<file path="config.mk">
export PLATFORM = ihp-sg13g2
export DESIGN_NAME = counter_monitor_flat
export DESIGN_NICKNAME = d
export VERILOG_FILES = /design/src/rtl/counter_monitor_if.sv /design/src/rtl/counter_monitor.sv /design/src/flat_wrapper.sv
export SDC_FILE = /design/constraint.sdc
export NUM_CORES = 1
export LEC_CHECK = 0
export ABC_CLOCK_PERIOD_IN_PS = 1500
export BUFFER_PORTS_ARGS = -buffer_cell sg13g2_buf_2
export CAP_MARGIN = 30
export CELL_PAD_IN_SITES_DETAIL_PLACEMENT = 0
export CELL_PAD_IN_SITES_GLOBAL_PLACEMENT = 2
export CORE_MARGIN = 25
export CORE_UTILIZATION = 32
export DETAILED_ROUTE_END_ITERATION = 8
export PLACE_DENSITY = 0.75
export SETUP_SLACK_MARGIN = 0.2
export SYNTH_ARGS = -nofsm -noshare
export SYNTH_HDL_FRONTEND = slang
export SYNTH_SLANG_ARGS = --single-unit
</file>
<file path="constraint.sdc">
create_clock -name clk -period 1.5 [get_ports clk]
set_input_delay 0.225 -clock clk [delete_from_list [all_inputs] [get_ports clk]]
set_output_delay 0.225 -clock clk [all_outputs]
set_load 0.02 [all_outputs]
</file>
<file path="src/rtl/counter_monitor_if.sv">
// Stream and status bundle between a counter source and counter_monitor.
//   master: drives in_valid, in_y, clear_err; observes the monitor status.
//   slave : the monitor; observes the stream, drives locked/err/err_sticky/
//           err_count/have_prev/exp_y.
interface counter_monitor_if #(
  parameter int unsigned WIDTH = 64,
  parameter int unsigned CNT_W = 16
);
  logic             in_valid;
  logic [WIDTH-1:0] in_y;
  logic             clear_err;
  logic             locked;
  logic             err;
  logic             err_sticky;
  logic [CNT_W-1:0] err_count;
  logic             have_prev;
  logic [WIDTH-1:0] exp_y;

  modport master (
    output in_valid, in_y, clear_err,
    input  locked, err, err_sticky, err_count, have_prev, exp_y
  );

  modport slave (
    input  in_valid, in_y, clear_err,
    output locked, err, err_sticky, err_count, have_prev, exp_y
  );
endinterface

</file>
<file path="src/rtl/counter_monitor.sv">
// counter_monitor: checks that a sampled counter stream advances by STEP
// (mod 2^WIDTH) per valid sample; locks after LOCK_N good increments and then
// reports violations as a pulse, a sticky flag and a saturating count.
//   clk, rst : rising-edge clock, synchronous active-high reset
//   mon      : slave side of counter_monitor_if (stream in, status out)
module counter_monitor #(
  parameter int unsigned      WIDTH  = 64,
  parameter logic [WIDTH-1:0] STEP   = WIDTH'(1),
  parameter int unsigned      LOCK_N = 4,
  parameter int unsigned      CNT_W  = 16
) (
  input  logic               clk,
  input  logic               rst,
  counter_monitor_if.slave   mon
);

  localparam int unsigned      RUN_W   = 8;
  localparam logic [CNT_W-1:0] CNT_MAX = '1;

  typedef enum logic [1:0] {IDLE, ACQ, LOCKED} state_t;

  state_t           state_q, state_d;
  logic [RUN_W-1:0] good_run_q, good_run_d;
  logic [WIDTH-1:0] exp_q, exp_d;
  logic             have_prev_q, have_prev_d;
  logic             locked_q, err_q, err_d;
  logic             sticky_q, sticky_d;
  logic [CNT_W-1:0] cnt_q, cnt_d, cnt_base;
  logic             match_c, last_good_c;

  // exp_q always holds prev + STEP, so the match test is a single compare.
  assign match_c     = (mon.in_y == exp_q);
  assign last_good_c = ((RUN_W+1)'(good_run_q) + (RUN_W+1)'(1)) == (RUN_W+1)'(LOCK_N);

  // Next-state and status logic.
  always_comb begin
    state_d     = state_q;
    good_run_d  = good_run_q;
    exp_d       = exp_q;
    have_prev_d = have_prev_q;
    err_d       = 1'b0;
    sticky_d    = mon.clear_err ? 1'b0 : sticky_q;
    cnt_base    = mon.clear_err ? '0 : cnt_q;
    cnt_d       = cnt_base;

    if (mon.in_valid) begin
      exp_d = WIDTH'(mon.in_y + STEP);
      unique case (state_q)
        IDLE: begin
          have_prev_d = 1'b1;
          good_run_d  = '0;
          state_d     = ACQ;
        end
        ACQ: begin
          if (!match_c) begin
            good_run_d = '0;
          end else if (last_good_c) begin
            good_run_d = '0;
            state_d    = LOCKED;
          end else begin
            good_run_d = RUN_W'(good_run_q + RUN_W'(1));
          end
        end
        LOCKED: begin
          if (!match_c) begin
            // A violation in the same cycle as clear_err still counts once.
            err_d      = 1'b1;
            sticky_d   = 1'b1;
            cnt_d      = (cnt_base == CNT_MAX) ? cnt_base : CNT_W'(cnt_base + CNT_W'(1));
            good_run_d = '0;
            state_d    = ACQ;
          end
        end
        default: state_d = IDLE;
      endcase
    end
  end

  // State register; locked is registered from the next state so it falls
  // in the same cycle err rises.
  always_ff @(posedge clk) begin
    if (rst) begin
      state_q     <= IDLE;
      good_run_q  <= '0;
      exp_q       <= STEP;
      have_prev_q <= 1'b0;
      locked_q    <= 1'b0;
      err_q       <= 1'b0;
      sticky_q    <= 1'b0;
      cnt_q       <= '0;
    end else begin
      state_q     <= state_d;
      good_run_q  <= good_run_d;
      exp_q       <= exp_d;
      have_prev_q <= have_prev_d;
      locked_q    <= (state_d == LOCKED);
      err_q       <= err_d;
      sticky_q    <= sticky_d;
      cnt_q       <= cnt_d;
    end
  end

  assign mon.locked     = locked_q;
  assign mon.err        = err_q;
  assign mon.err_sticky = sticky_q;
  assign mon.err_count  = cnt_q;
  assign mon.have_prev  = have_prev_q;
  assign mon.exp_y      = exp_q;

endmodule

</file>
<file path="src/flat_wrapper.sv">
// flat-port wrapper written by rule: the top's interface ports become plain ports
module counter_monitor_flat 
#(
  parameter int unsigned      WIDTH  = 64,
  parameter logic [WIDTH-1:0] STEP   = WIDTH'(1),
  parameter int unsigned      LOCK_N = 4,
  parameter int unsigned      CNT_W  = 16
)
  (clk, rst, mon_in_valid, mon_in_y, mon_clear_err, mon_locked, mon_err, mon_err_sticky, mon_err_count, mon_have_prev, mon_exp_y);
  counter_monitor_if #(.WIDTH(WIDTH), .CNT_W(CNT_W)) mon_i ();
  input  logic clk;
  input  logic rst;
  input wire logic [$bits(mon_i.in_valid)-1:0] mon_in_valid;
  input wire logic [$bits(mon_i.in_y)-1:0] mon_in_y;
  input wire logic [$bits(mon_i.clear_err)-1:0] mon_clear_err;
  output wire logic [$bits(mon_i.locked)-1:0] mon_locked;
  output wire logic [$bits(mon_i.err)-1:0] mon_err;
  output wire logic [$bits(mon_i.err_sticky)-1:0] mon_err_sticky;
  output wire logic [$bits(mon_i.err_count)-1:0] mon_err_count;
  output wire logic [$bits(mon_i.have_prev)-1:0] mon_have_prev;
  output wire logic [$bits(mon_i.exp_y)-1:0] mon_exp_y;
  assign mon_i.in_valid = mon_in_valid;
  assign mon_i.in_y = mon_in_y;
  assign mon_i.clear_err = mon_clear_err;
  assign mon_locked = mon_i.locked;
  assign mon_err = mon_i.err;
  assign mon_err_sticky = mon_i.err_sticky;
  assign mon_err_count = mon_i.err_count;
  assign mon_have_prev = mon_i.have_prev;
  assign mon_exp_y = mon_i.exp_y;
  counter_monitor #(.WIDTH(WIDTH), .STEP(STEP), .LOCK_N(LOCK_N), .CNT_W(CNT_W)) u_core (.clk(clk), .rst(rst), .mon(mon_i));
endmodule
</file>
Word-level counts from Yosys, hierarchy flattened
Index checks and enable logic that the tools add are counted.

Add/subtract/negate cells: 4. Equality and inequality tests: 7. Muxes and demuxes: 19. Bitwise operators: 2. Reductions and logical operators: 5.

Operators by type and width (count): 16-bit two-way mux (5); 64-bit by 1-bit adder with 64-bit output (second input constant) (1); 64-bit == test (1); 8-bit two-way mux (3); 8-bit case mux with 3 select lines (1); 16-bit by 1-bit adder with 16-bit output (second input constant) (1); 16-bit == test (second input constant) (1); 8-bit by 1-bit adder with 9-bit output (second input constant) (1); 9-bit by 3-bit == test with 1-bit output (second input constant) (1); 8-bit by 1-bit adder with 8-bit output (second input constant) (1); 2-bit two-way mux (4); 2-bit case mux with 3 select lines (1); 1-bit two-way mux (5); 2-bit == test (second input constant) (2); 3-bit AND reduction (1); 3-bit nonzero test (1); 3-bit OR reduction (1); 2-bit by 1-bit == test with 1-bit output (second input constant) (1); 2-bit logical NOT (1); 2-bit inequality test (second input constant) (1); 1-bit inverter (2); 2-bit AND reduction (1).

Bits in registers: 94. Bits of input ports: 68. Output and inout bits: 84. Word-level logic and storage cells: 45.

Logic depth before layout (Yosys ltp)
Gate-level depths: netlist of run 1.

Depth in word-level cells: 7. Gate-level depth with buffers: 9. Depth with buffers taken out: 7.

Worst setup path before layout of run 1
Ideal clock, no wire load.

Path kind: input to register. Start point: input mon_in_y[1]. End point: register u_core.exp_q[43], in the netlist u_core.mon.exp_y[43]. Library setup time: 128 ps. Arrival: 1389 ps. Required time: 1372 ps. Slack: -17 ps. Stages: 9. Path buffers: 2. Cells stage by stage: buf_8 -> nand4_1 -> nor3_2 -> nand4_1 -> buf_4 -> nor2_2 -> and4_1 -> xnor2_1 -> a21oi_1.

Longest elaborated chain between the ends: 1.

Ends and longest elaborated chain: start, declared (line flat_wrapper.sv:14) `input wire logic [$bits(mon_i.in_y)-1:0] mon_in_y;`; 64-bit by 1-bit adder with 64-bit output (line counter_monitor.sv:47) `exp_d = WIDTH'(mon.in_y + STEP);`; end signal, assigned (line counter_monitor.sv:94) `exp_q <= exp_d;`; end, declared (line counter_monitor.sv:24) `logic [WIDTH-1:0] exp_q, exp_d;`.

No other way between the ends. A chain may end at the register's enable or synchronous reset.

Worst setup path in the final report of run 1
Start point: register u_core.exp_q[34], in the netlist u_core.mon.exp_y[34]. End point: register u_core.good_run_q[2].

Longest elaborated chain between the ends: 3. Elaborated cells on any way between the ends: 5.

Ends and longest elaborated chain: 64-bit == test * (line counter_monitor.sv:32) `assign match_c = (mon.in_y == exp_q);`; 8-bit two-way mux / 2-bit inequality test (equally long branches); 8-bit case mux with 3 select lines / 3-bit AND reduction (equally long branches); end signal, assigned (line counter_monitor.sv:93) `good_run_q <= good_run_d;`; end, declared (line counter_monitor.sv:23) `logic [RUN_W-1:0] good_run_q, good_run_d;`.

Every way passes the cells marked *; elsewhere a longest branch is shown, timed or not.

==> key figures, run 1 <==
Timing
  – Final Hold Fails: 0
  – Worst-margin pin slew: 0.304 ns
  – Setup TNS Final: -0.515 ns
  – Max-fanout violation count: 1
  – RSZ-0062 raised after global routing: yes
  – Setup Viol. Count Final: 15
  – Fmax: 638 MHz
  – Final period util: 104%
  – Max Slew Vio Count: 0
  – Fin crit period: 1.57 ns
  – Slew Limit Headroom: 87.9%
  – Setup Skew: 0.0143 ns
  – Final WS setup: -0.0668 ns
  – Hold Slack: 0.115 ns

Clock tree
  – CTS tree: built
  – Skew-Pair Late Insertion Delay: 0.31 ns
  – Post-CTS Hold Buffers: 0
  – Num CTS Buffers: 17
  – Clock sink count: 94
  – Clock Pin Slew Worst Setup and Hold Paths: 0.03 ns
  – # H-tree levels: 4
  – Root buffer selected by CTS: buf_8
  – CTS max path bufs: 2

Setup path
  – R2r startpoint: u_core.mon.exp_y[34]
  – Crit path DAT: 1.75 ns
  – Crit-path max cell delay: 0.26 ns
  – Critical Path Start Type: flip-flop
  – Worst Path Required: 1.69 ns
  – Cell repeated most along the worst path: nand4_1
  – FF-to-FF path depth: 8
  – WP buf/inv: 1
  – CP endpoint kind: flip-flop
  – Critical path class: flip-flop to flip-flop
  – Crit path cell chain: xnor2_1 > nand4_1 > nor4_2 > and4_2 > nand4_1 > buf_4 > o21ai_1 > a21o_1
  – Worst Setup EP: u_core.good_run_q[2]
  – Delay-heaviest family, CP: simple AND/OR/NAND/NOR gates
  – Flop2flop setup slack: -0.07 ns
  – CP max stage cell: and4_2
  – CP Max Fanout: 6
  – R2R Path End: u_core.good_run_q[2]
  – Worst path depth: 8
  – Start point of the critical path: u_core.mon.exp_y[34]

Global routing
  – Initial antenna violation count: 0
  – Global route total overflow: 0
  – Vias in the first global route: 6428
  – First-pass GRT wire length: 45000 um
  – Largest net degree at the start of global routing: 17
  – Total GRT Usage: 7.36%

Yosys
  – Cells after synthesis: 689
  – Syn. warnings: 1
  – Mapped Avg Cell Area: 15.7 um2
  – Count of cell types in the netlist: 32
  – Synth Register Bits: 94
  – Mapped Area: 10800 um2
  – Sequential area share after synthesis: 42.5%

Detailed routing
  – Metal3 WL: 14100 um
  – Iter 0 DRT Violations: 226
  – DR WL Metal4: 701 um
  – Final WL: 30400 um
  – Drt first pass iters: 4
  – DRC: 0
  – Metal2 wire length: 15600 um
  – DRT antenna net count: 0
  – Drt wl/cell: 25.6 um
  – Via count: 6106
  – Via density: 5.15

Layout
  – Multi-input gate area: 5970 um2
  – Sequential Area: 4640 um2
  – Utilization after layout: 48.2%
  – Fin nets: 1240
  – Most common cell after layout, fill and taps aside: buf_1
  – Synthesis-to-finish area growth: 47.8%
  – Commonest cells after routing, fill and taps aside: buf_1 (228), buf_2 (175), xnor2_1 (94), tiehi (94), o21ai_1 (78)
  – Fraction of layout cells with a size suffix above 1: 24.0%
  – Fillers: 2091
  – N_diodes: 0

Pwr
  – Pwr/cell area: 433 nW/um2
  – Tot Pwr: 6930 uW
  – Leakage power: 1.15 uW
  – VDD IR max: 10300 uV

Floorplan
  – Row count: 48
  – Full die area: 54800 um2
  – Die width: 234 um
  – DIE HEIGHT: 234 um
  – Io pins: 152
  – Effective utilization at floorplan: 32.6%
  – Core Region: 33300 um2
  – Tap Cells: 0

Status
  – Failing checks: max-fanout violations, negative setup slack
  – Outcome: finished with violations

Place
  – GPL Wtd Cong: 0.554
  – PortBufs: 151
  – Post-detail-place hpwl: 25500 um

Worst hold path
  – Hold crit path type: primary input to flip-flop

Job
  – Max_cap viols: 0
## synth_stat cells
cell | count | area share, %
or4_1 | 3 | 0.40
and2_1 | 16 | 1.3
mux2_1 | 7 | 1.2
o21ai_1 | 78 | 6.5
nor3_2 | 3 | 0.45
xnor2_1 | 94 | 13
and4_1 | 13 | 1.7
xor2_1 | 33 | 4.4
buf_1 | 32 | 2.1
nor4_1 | 14 | 1.4
nand3_1 | 20 | 1.7
or2_1 | 1 | 0.084
buf_4 | 2 | 0.27
a21o_1 | 4 | 0.47
buf_8 | 2 | 0.44
a21oi_1 | 71 | 5.9
tiehi | 1 | 0.067
a221oi_1 | 1 | 0.13
a22oi_1 | 1 | 0.10
buf_2 | 11 | 0.92
and3_1 | 13 | 1.5
nor2b_1 | 11 | 0.92
nand2_2 | 1 | 0.10
or3_1 | 2 | 0.23
nor2_2 | 2 | 0.20
nand2_1 | 51 | 3.4
nor4_2 | 2 | 0.40
inv_1 | 13 | 0.65
nand4_1 | 39 | 3.9
nor2_1 | 37 | 2.5
nor3_1 | 17 | 1.4
dfrbpq_1 | 94 | 42
## layout make-up
class,count,area share (%)
clock inverters,2,0.0679
inverters,13,0.442
flip-flops and latches,94,29.0
clock buffers,30,5.27
multi-input cells,534,37.3
tie cells,94,4.26
repair buffers,418,23.7
## state kept, by name, summed over array words and instances (netlist names)
register,cells
u_core.good_run_q,8
u_core.state_q,2
u_core.mon.have_prev,1
u_core.mon.err_sticky,1
u_core.mon.err_count,16
u_core.mon.locked,1
u_core.mon.err,1
u_core.mon.exp_y,64
## cell families (layout without fill, tap and decap cells)
kind of cell | after synthesis | in the layout | share of synthesized area (%)
buffers and inverters | 60 | 463 | 4.42
AOI/OAI and AO/OA | 155 | 155 | 13.2
DFF | 94 | 94 | 42.5
muxes | 7 | 7 | 1.17
xor gates and xnor gates | 127 | 127 | 17.0
and+or+nand+nor | 245 | 245 | 21.7
other | 1 | 94 | 0.0669
## what timing repair did
| item | CTS | global route |
|---|---|---|
| setup buffers | 14 | 13 |
| endpoints found under the setup margin | 40 | 67 |
| hold endpoints to repair | 0 | 0 |
| pin swaps | 36 | 33 |
| gates resized for setup | 17 | 48 |
## metal layers
layer	track usage [%]	vias to the layer above	share of wire, %
Metal1	-	3374	-
Metal2	17.5	2661	51
Metal3	12.4	71	46
Metal4	0.0797	0	2.3
Metal5	0	-	0
## power breakdown
part	switching, uW	internal [uW]	total (uW)
sequential	45.4	3530	3570
clock	832	1700	2530
combinational	472	356	828
total	1350	5580	6930
## worst register-to-register path: cells and delay by family, from the launching register on
kind,cells,stage delay [ns]
DFF,1,0.21
and+or+nand+nor,4,0.78
AOI/OAI and AO/OA,2,0.21
xor gates and xnor gates,1,0.15
buffers and inverters,1,0.12
## per-stage QoR
step,setup slack (ns),std cells,cell area [um2]
2_1_floorplan,0.0224,782,11800
6_report,-0.0668,1185,16000
5_1_grt,-0.243,1185,16000
3_5_place_dp,-0.229,1126,14500
3_3_place_gp,-0.238,1126,14500
4_1_cts,-0.0963,1172,15600
## worst min-delay path by stage
stage,to,from,cells past startpoint,slack [ns]
after floorplan,u_core.state_q[1],u_core.state_q[1],2,0.30
after detailed placement,u_core.mon.have_prev,u_core.mon.have_prev,2,0.29
after CTS,u_core.state_q[0],mon_in_valid,2,0.10
after global placement,u_core.mon.have_prev,u_core.mon.have_prev,2,0.28
final,u_core.state_q[0],mon_in_valid,2,0.12
after global routing,u_core.state_q[0],mon_in_valid,2,0.11
Power figures use the tool's default switching activity.
==> inputs of run 2 (changes only) <==
--- a/config.mk
+++ b/config.mk
@@ -5,13 +5,14 @@
 export SDC_FILE = /design/constraint.sdc
 export NUM_CORES = 1
 export LEC_CHECK = 0
+export ABC_AREA = 1
 export ABC_CLOCK_PERIOD_IN_PS = 1500
 export BUFFER_PORTS_ARGS = -buffer_cell sg13g2_buf_2
 export CAP_MARGIN = 30
 export CELL_PAD_IN_SITES_DETAIL_PLACEMENT = 0
 export CELL_PAD_IN_SITES_GLOBAL_PLACEMENT = 2
 export CORE_MARGIN = 25
-export CORE_UTILIZATION = 32
+export CORE_UTILIZATION = 31
 export DETAILED_ROUTE_END_ITERATION = 8
 export PLACE_DENSITY = 0.75
 export SETUP_SLACK_MARGIN = 0.2
==> run 2 against run 1 <==
The run still ends with max-fanout violations, negative setup slack unresolved. Cell count up 15%. Global-route usage up 0.62 points. Final area up 7.2%. Combinational power up 11%. First-iteration DRC count up 56%. Flip-flop and latch count unchanged. Synthesized cell count up 11%. Worst setup slack worse by 0.57 ns. Sequential share of layout area down 1.5 points. Power up 0.94%. Non-clock buffer count up 100. Worst hold slack better by 0.0079 ns.
==> key figures, run 2 <==
Place
  – GPL Wtd Cong: 0.523 (was 0.554)
  – Place WS: -0.797 ns (was -0.229 ns)
  – Post-detail-place hpwl: 28100 um (was 25500 um)
  – PortBufs: 151 (unchanged)

Floorplan
  – DIE HEIGHT: 236 um (was 234 um)
  – Row count: 48 (unchanged)
  – Io pins: 152 (unchanged)
  – Die width: 236 um (was 234 um)
  – Full die area: 55700 um2 (was 54800 um2)
  – Tap Cells: 0 (unchanged)
  – Effective utilization at floorplan: 31.9% (was 32.6%)
  – Core Region: 33600 um2 (was 33300 um2)

Timing
  – Slew Limit Headroom: 90.6% (was 87.9%)
  – Max Slew Vio Count: 0 (unchanged)
  – RSZ-0062 raised after global routing: yes (unchanged)
  – Worst-margin pin slew: 0.236 ns (was 0.304 ns)
  – Final WS setup: -0.637 ns (was -0.0668 ns)
  – Fin crit period: 2.14 ns (was 1.57 ns)
  – Final Hold Fails: 0 (unchanged)
  – Setup TNS Final: -25.05 ns (was -0.515 ns)
  – Final period util: 142% (was 104%)
  – Fmax: 468 MHz (was 638 MHz)
  – Setup Viol. Count Final: 73 (was 15)
  – Setup Skew: 0.00661 ns (was 0.0143 ns)
  – Max-fanout violation count: 1 (unchanged)

Setup path
  – Worst Path Required: 1.68 ns (was 1.69 ns)
  – FF-to-FF path depth: 19 (was 8)
  – CP endpoint kind: flip-flop (unchanged)
  – CP Max Fanout: 3 (was 6)
  – R2r startpoint: u_core.mon.exp_y[34] (unchanged)
  – Flop2flop setup slack: -0.50 ns (was -0.07 ns)
  – R2R Path End: u_core.good_run_q[7] (was u_core.good_run_q[2])
  – Critical path class: primary input to flip-flop (was flip-flop to flip-flop)
  – Critical Path Start Type: primary input (was flip-flop)
  – Crit path DAT: 2.31 ns (was 1.75 ns)

Layout
  – N_diodes: 0 (unchanged)
  – Fillers: 2115 (was 2091)
  – Multi-input gate area: 5790 um2 (was 5970 um2)
  – Sequential Area: 4720 um2 (was 4640 um2)
  – Max FFs per register: 64 (unchanged)
  – Fraction of layout cells with a size suffix above 1: 31.8% (was 24.0%)
  – Commonest cells after routing, fill and taps aside: buf_1 (295), buf_2 (202), tiehi (94), o21ai_1 (81), inv_1 (77) (was buf_1 (228), buf_2 (175), xnor2_1 (94), tiehi (94), o21ai_1 (78))
  – Fin nets: 1430 (was 1240)
  – Most common cell after layout, fill and taps aside: buf_1 (unchanged)
  – Synthesis-to-finish area growth: 60.1% (was 47.8%)

Detailed routing
  – DRC: 0 (unchanged)
  – Via count: 6893 (was 6106)
  – Iter 0 DRT Violations: 352 (was 226)
  – Metal2 wire length: 18900 um (was 15600 um)
  – Top Layer Used: Metal4 (unchanged)
  – DR WL Metal4: 898 um (was 701 um)
  – Drt first pass iters: 4 (unchanged)
  – DRT antenna net count: 0 (unchanged)
  – Final WL: 34000 um (was 30400 um)
  – Via density: 5.05 (was 5.15)
  – Drt wl/cell: 24.9 um (was 25.6 um)
  – Metal3 WL: 14300 um (was 14100 um)

Global routing
  – Largest net degree at the start of global routing: 17 (unchanged)
  – Total GRT Usage: 7.99% (was 7.36%)
  – Initial antenna violation count: 0 (unchanged)
  – Global route total overflow: 0 (unchanged)
  – Vias in the first global route: 7070 (was 6428)
  – First-pass GRT wire length: 48900 um (was 45000 um)

Worst hold path
  – Hold_sp: rst (was mon_in_valid)
  – Hold crit path type: primary input to flip-flop (unchanged)
  – Hold path cells: 2 (unchanged)
  – Worst Hold Path EP: u_core.mon.err_count[11] (was u_core.state_q[0])

Yosys
  – Yosys top cell by area: dfrbpq_1 (unchanged)
  – Cells after synthesis: 762 (was 689)
  – Count of cell types in the netlist: 26 (was 32)
  – Sequential area share after synthesis: 42.9% (was 42.5%)
  – Mapped Avg Cell Area: 14.1 um2 (was 15.7 um2)
  – Post-synth top area share: 42.9% (was 42.5%)
  – Mapped Area: 10700 um2 (was 10800 um2)
  – Top FF cell, synth: dfrbpq_1 (unchanged)
  – Top-count cell post-synth: a21oi_1
  – Synth Register Bits: 94 (unchanged)
  – Ranking of synthesized cells by area: dfrbpq_1 (43%), xnor2_1 (10%), a21oi_1 (8.7%) (was dfrbpq_1 (42%), xnor2_1 (13%), o21ai_1 (6.5%))
  – Synth cell count leaders: a21oi_1 (103), inv_1 (102), dfrbpq_1 (94) (was dfrbpq_1 (94), xnor2_1 (94), o21ai_1 (78))
  – Syn. warnings: 1 (unchanged)

Clock tree
  – Root buffer selected by CTS: buf_8 (unchanged)
  – CTS tree: built (unchanged)
  – # H-tree levels: 4 (unchanged)
  – Clock sink count: 94 (unchanged)
  – Clock Pin Slew Worst Setup and Hold Paths: 0.03 ns (about the same)
  – Skew-Pair Late Insertion Delay: 0.30 ns (was 0.31 ns)
  – CTS max path bufs: 2 (unchanged)
  – Post-CTS Hold Buffers: 0 (unchanged)
  – Num CTS Buffers: 17 (unchanged)

Status
  – Failing checks: max-fanout violations, negative setup slack (unchanged)
  – Outcome: finished with violations (unchanged)

Pwr
  – Leakage power: 1.11 uW (was 1.15 uW)
  – Tot Pwr: 7000 uW (was 6930 uW)
  – VDD IR max: 44000 uV (was 10300 uV)
  – Pwr/cell area: 407 nW/um2 (was 433 nW/um2)

Job
  – Max_cap viols: 0 (unchanged)
-- run 2: changes by cell type after synthesis, moves of 12 or more --
cell,delta
a21oi_1,+32
a22oi_1,+20
and2_1,-13
and4_1,-13
inv_1,+89
nand2_1,+13
nand2b_1,+14
nor2_1,+12
xnor2_1,-19
xor2_1,-16
-- run 2: worst max-delay path by stage --
stage	startpoint	to	cells past startpoint
after global placement	mon_in_y[2]	u_core.mon.exp_y[59]	19
after detailed placement	mon_in_y[2]	u_core.mon.exp_y[59]	19
after floorplan	mon_in_y[2]	u_core.mon.exp_y[59]	16
final	mon_in_y[2]	u_core.mon.exp_y[8]	28
after CTS	mon_in_y[2]	u_core.mon.exp_y[60]	19
after global routing	mon_in_y[2]	u_core.mon.exp_y[8]	28
-- run 2: final cells by class --
| type | instances | area share [%] |
|---|---|---|
| clock buffers | 21 | 4.53 |
| repair buffers | 518 | 26.4 |
| tie cells | 94 | 3.97 |
| flip-flops and latches | 94 | 27.5 |
| multi-input cells | 534 | 33.7 |
| clock inverters | 2 | 0.0634 |
| inverters | 103 | 3.81 |
-- run 2: logic make-up after synthesis --
logic type	share of synthesized area [%]
buffers and inverters	7.36
XOR/XNOR	12.4
AO/OA/AOI/OAI	17.8
other	0.0676
AND/OR/NAND/NOR	19.4
flip-flops	42.9
-- run 2: routing by layer --
metal	track usage, %	vias up
Metal2	20.2	3010
Metal3	12.4	122
Metal4	0.205	0
Metal5	0	-
Metal1	-	3761
-- run 2: stage by stage --
stage	area (um2)	hold WS (ns)	std cells	util (%)
final	17200	0.123	1366	51.1
after global routing	17200	0.101	1366	51.1
after CTS	16500	0.0916	1334	49.1
after detailed placement	15100	0.295	1263	44.8
after global placement	15100	0.288	1263	44.8
after floorplan	11700	0.286	855	-
-- run 2: power by group --
group / total (uW) / internal (uW) / switching [uW]
clock network: 2450 / 1630 / 816
logic: 923 / 380 / 543
registers: 3630 / 3570 / 55.3
total: 7000 / 5580 / 1410
-- run 2: repair_timing --
item	4_1_cts	5_1_grt
setup buffers	48	32
setup endpoints to repair	70	79
gates resized for setup	56	88
pin swaps	27	39
-- run 2: worst max-delay path, cell delays in order --
cell	delay, ns
buf_16	0.05
nand3_1	0.13
nor3_2	0.13
buf_1	0.09
buf_1	0.07
buf_1	0.07
buf_2	0.08
buf_2	0.07
buf_2	0.07
buf_2	0.06
buf_2	0.06
buf_2	0.07
buf_2	0.07
buf_2	0.07
buf_2	0.07
buf_2	0.06
buf_2	0.07
buf_2	0.08
buf_2	0.07
buf_2	0.07
buf_2	0.07
buf_2	0.07
buf_2	0.08
buf_8	0.07
nand2_2	0.07
nor2_2	0.07
xnor2_1	0.09
a21oi_1	0.06
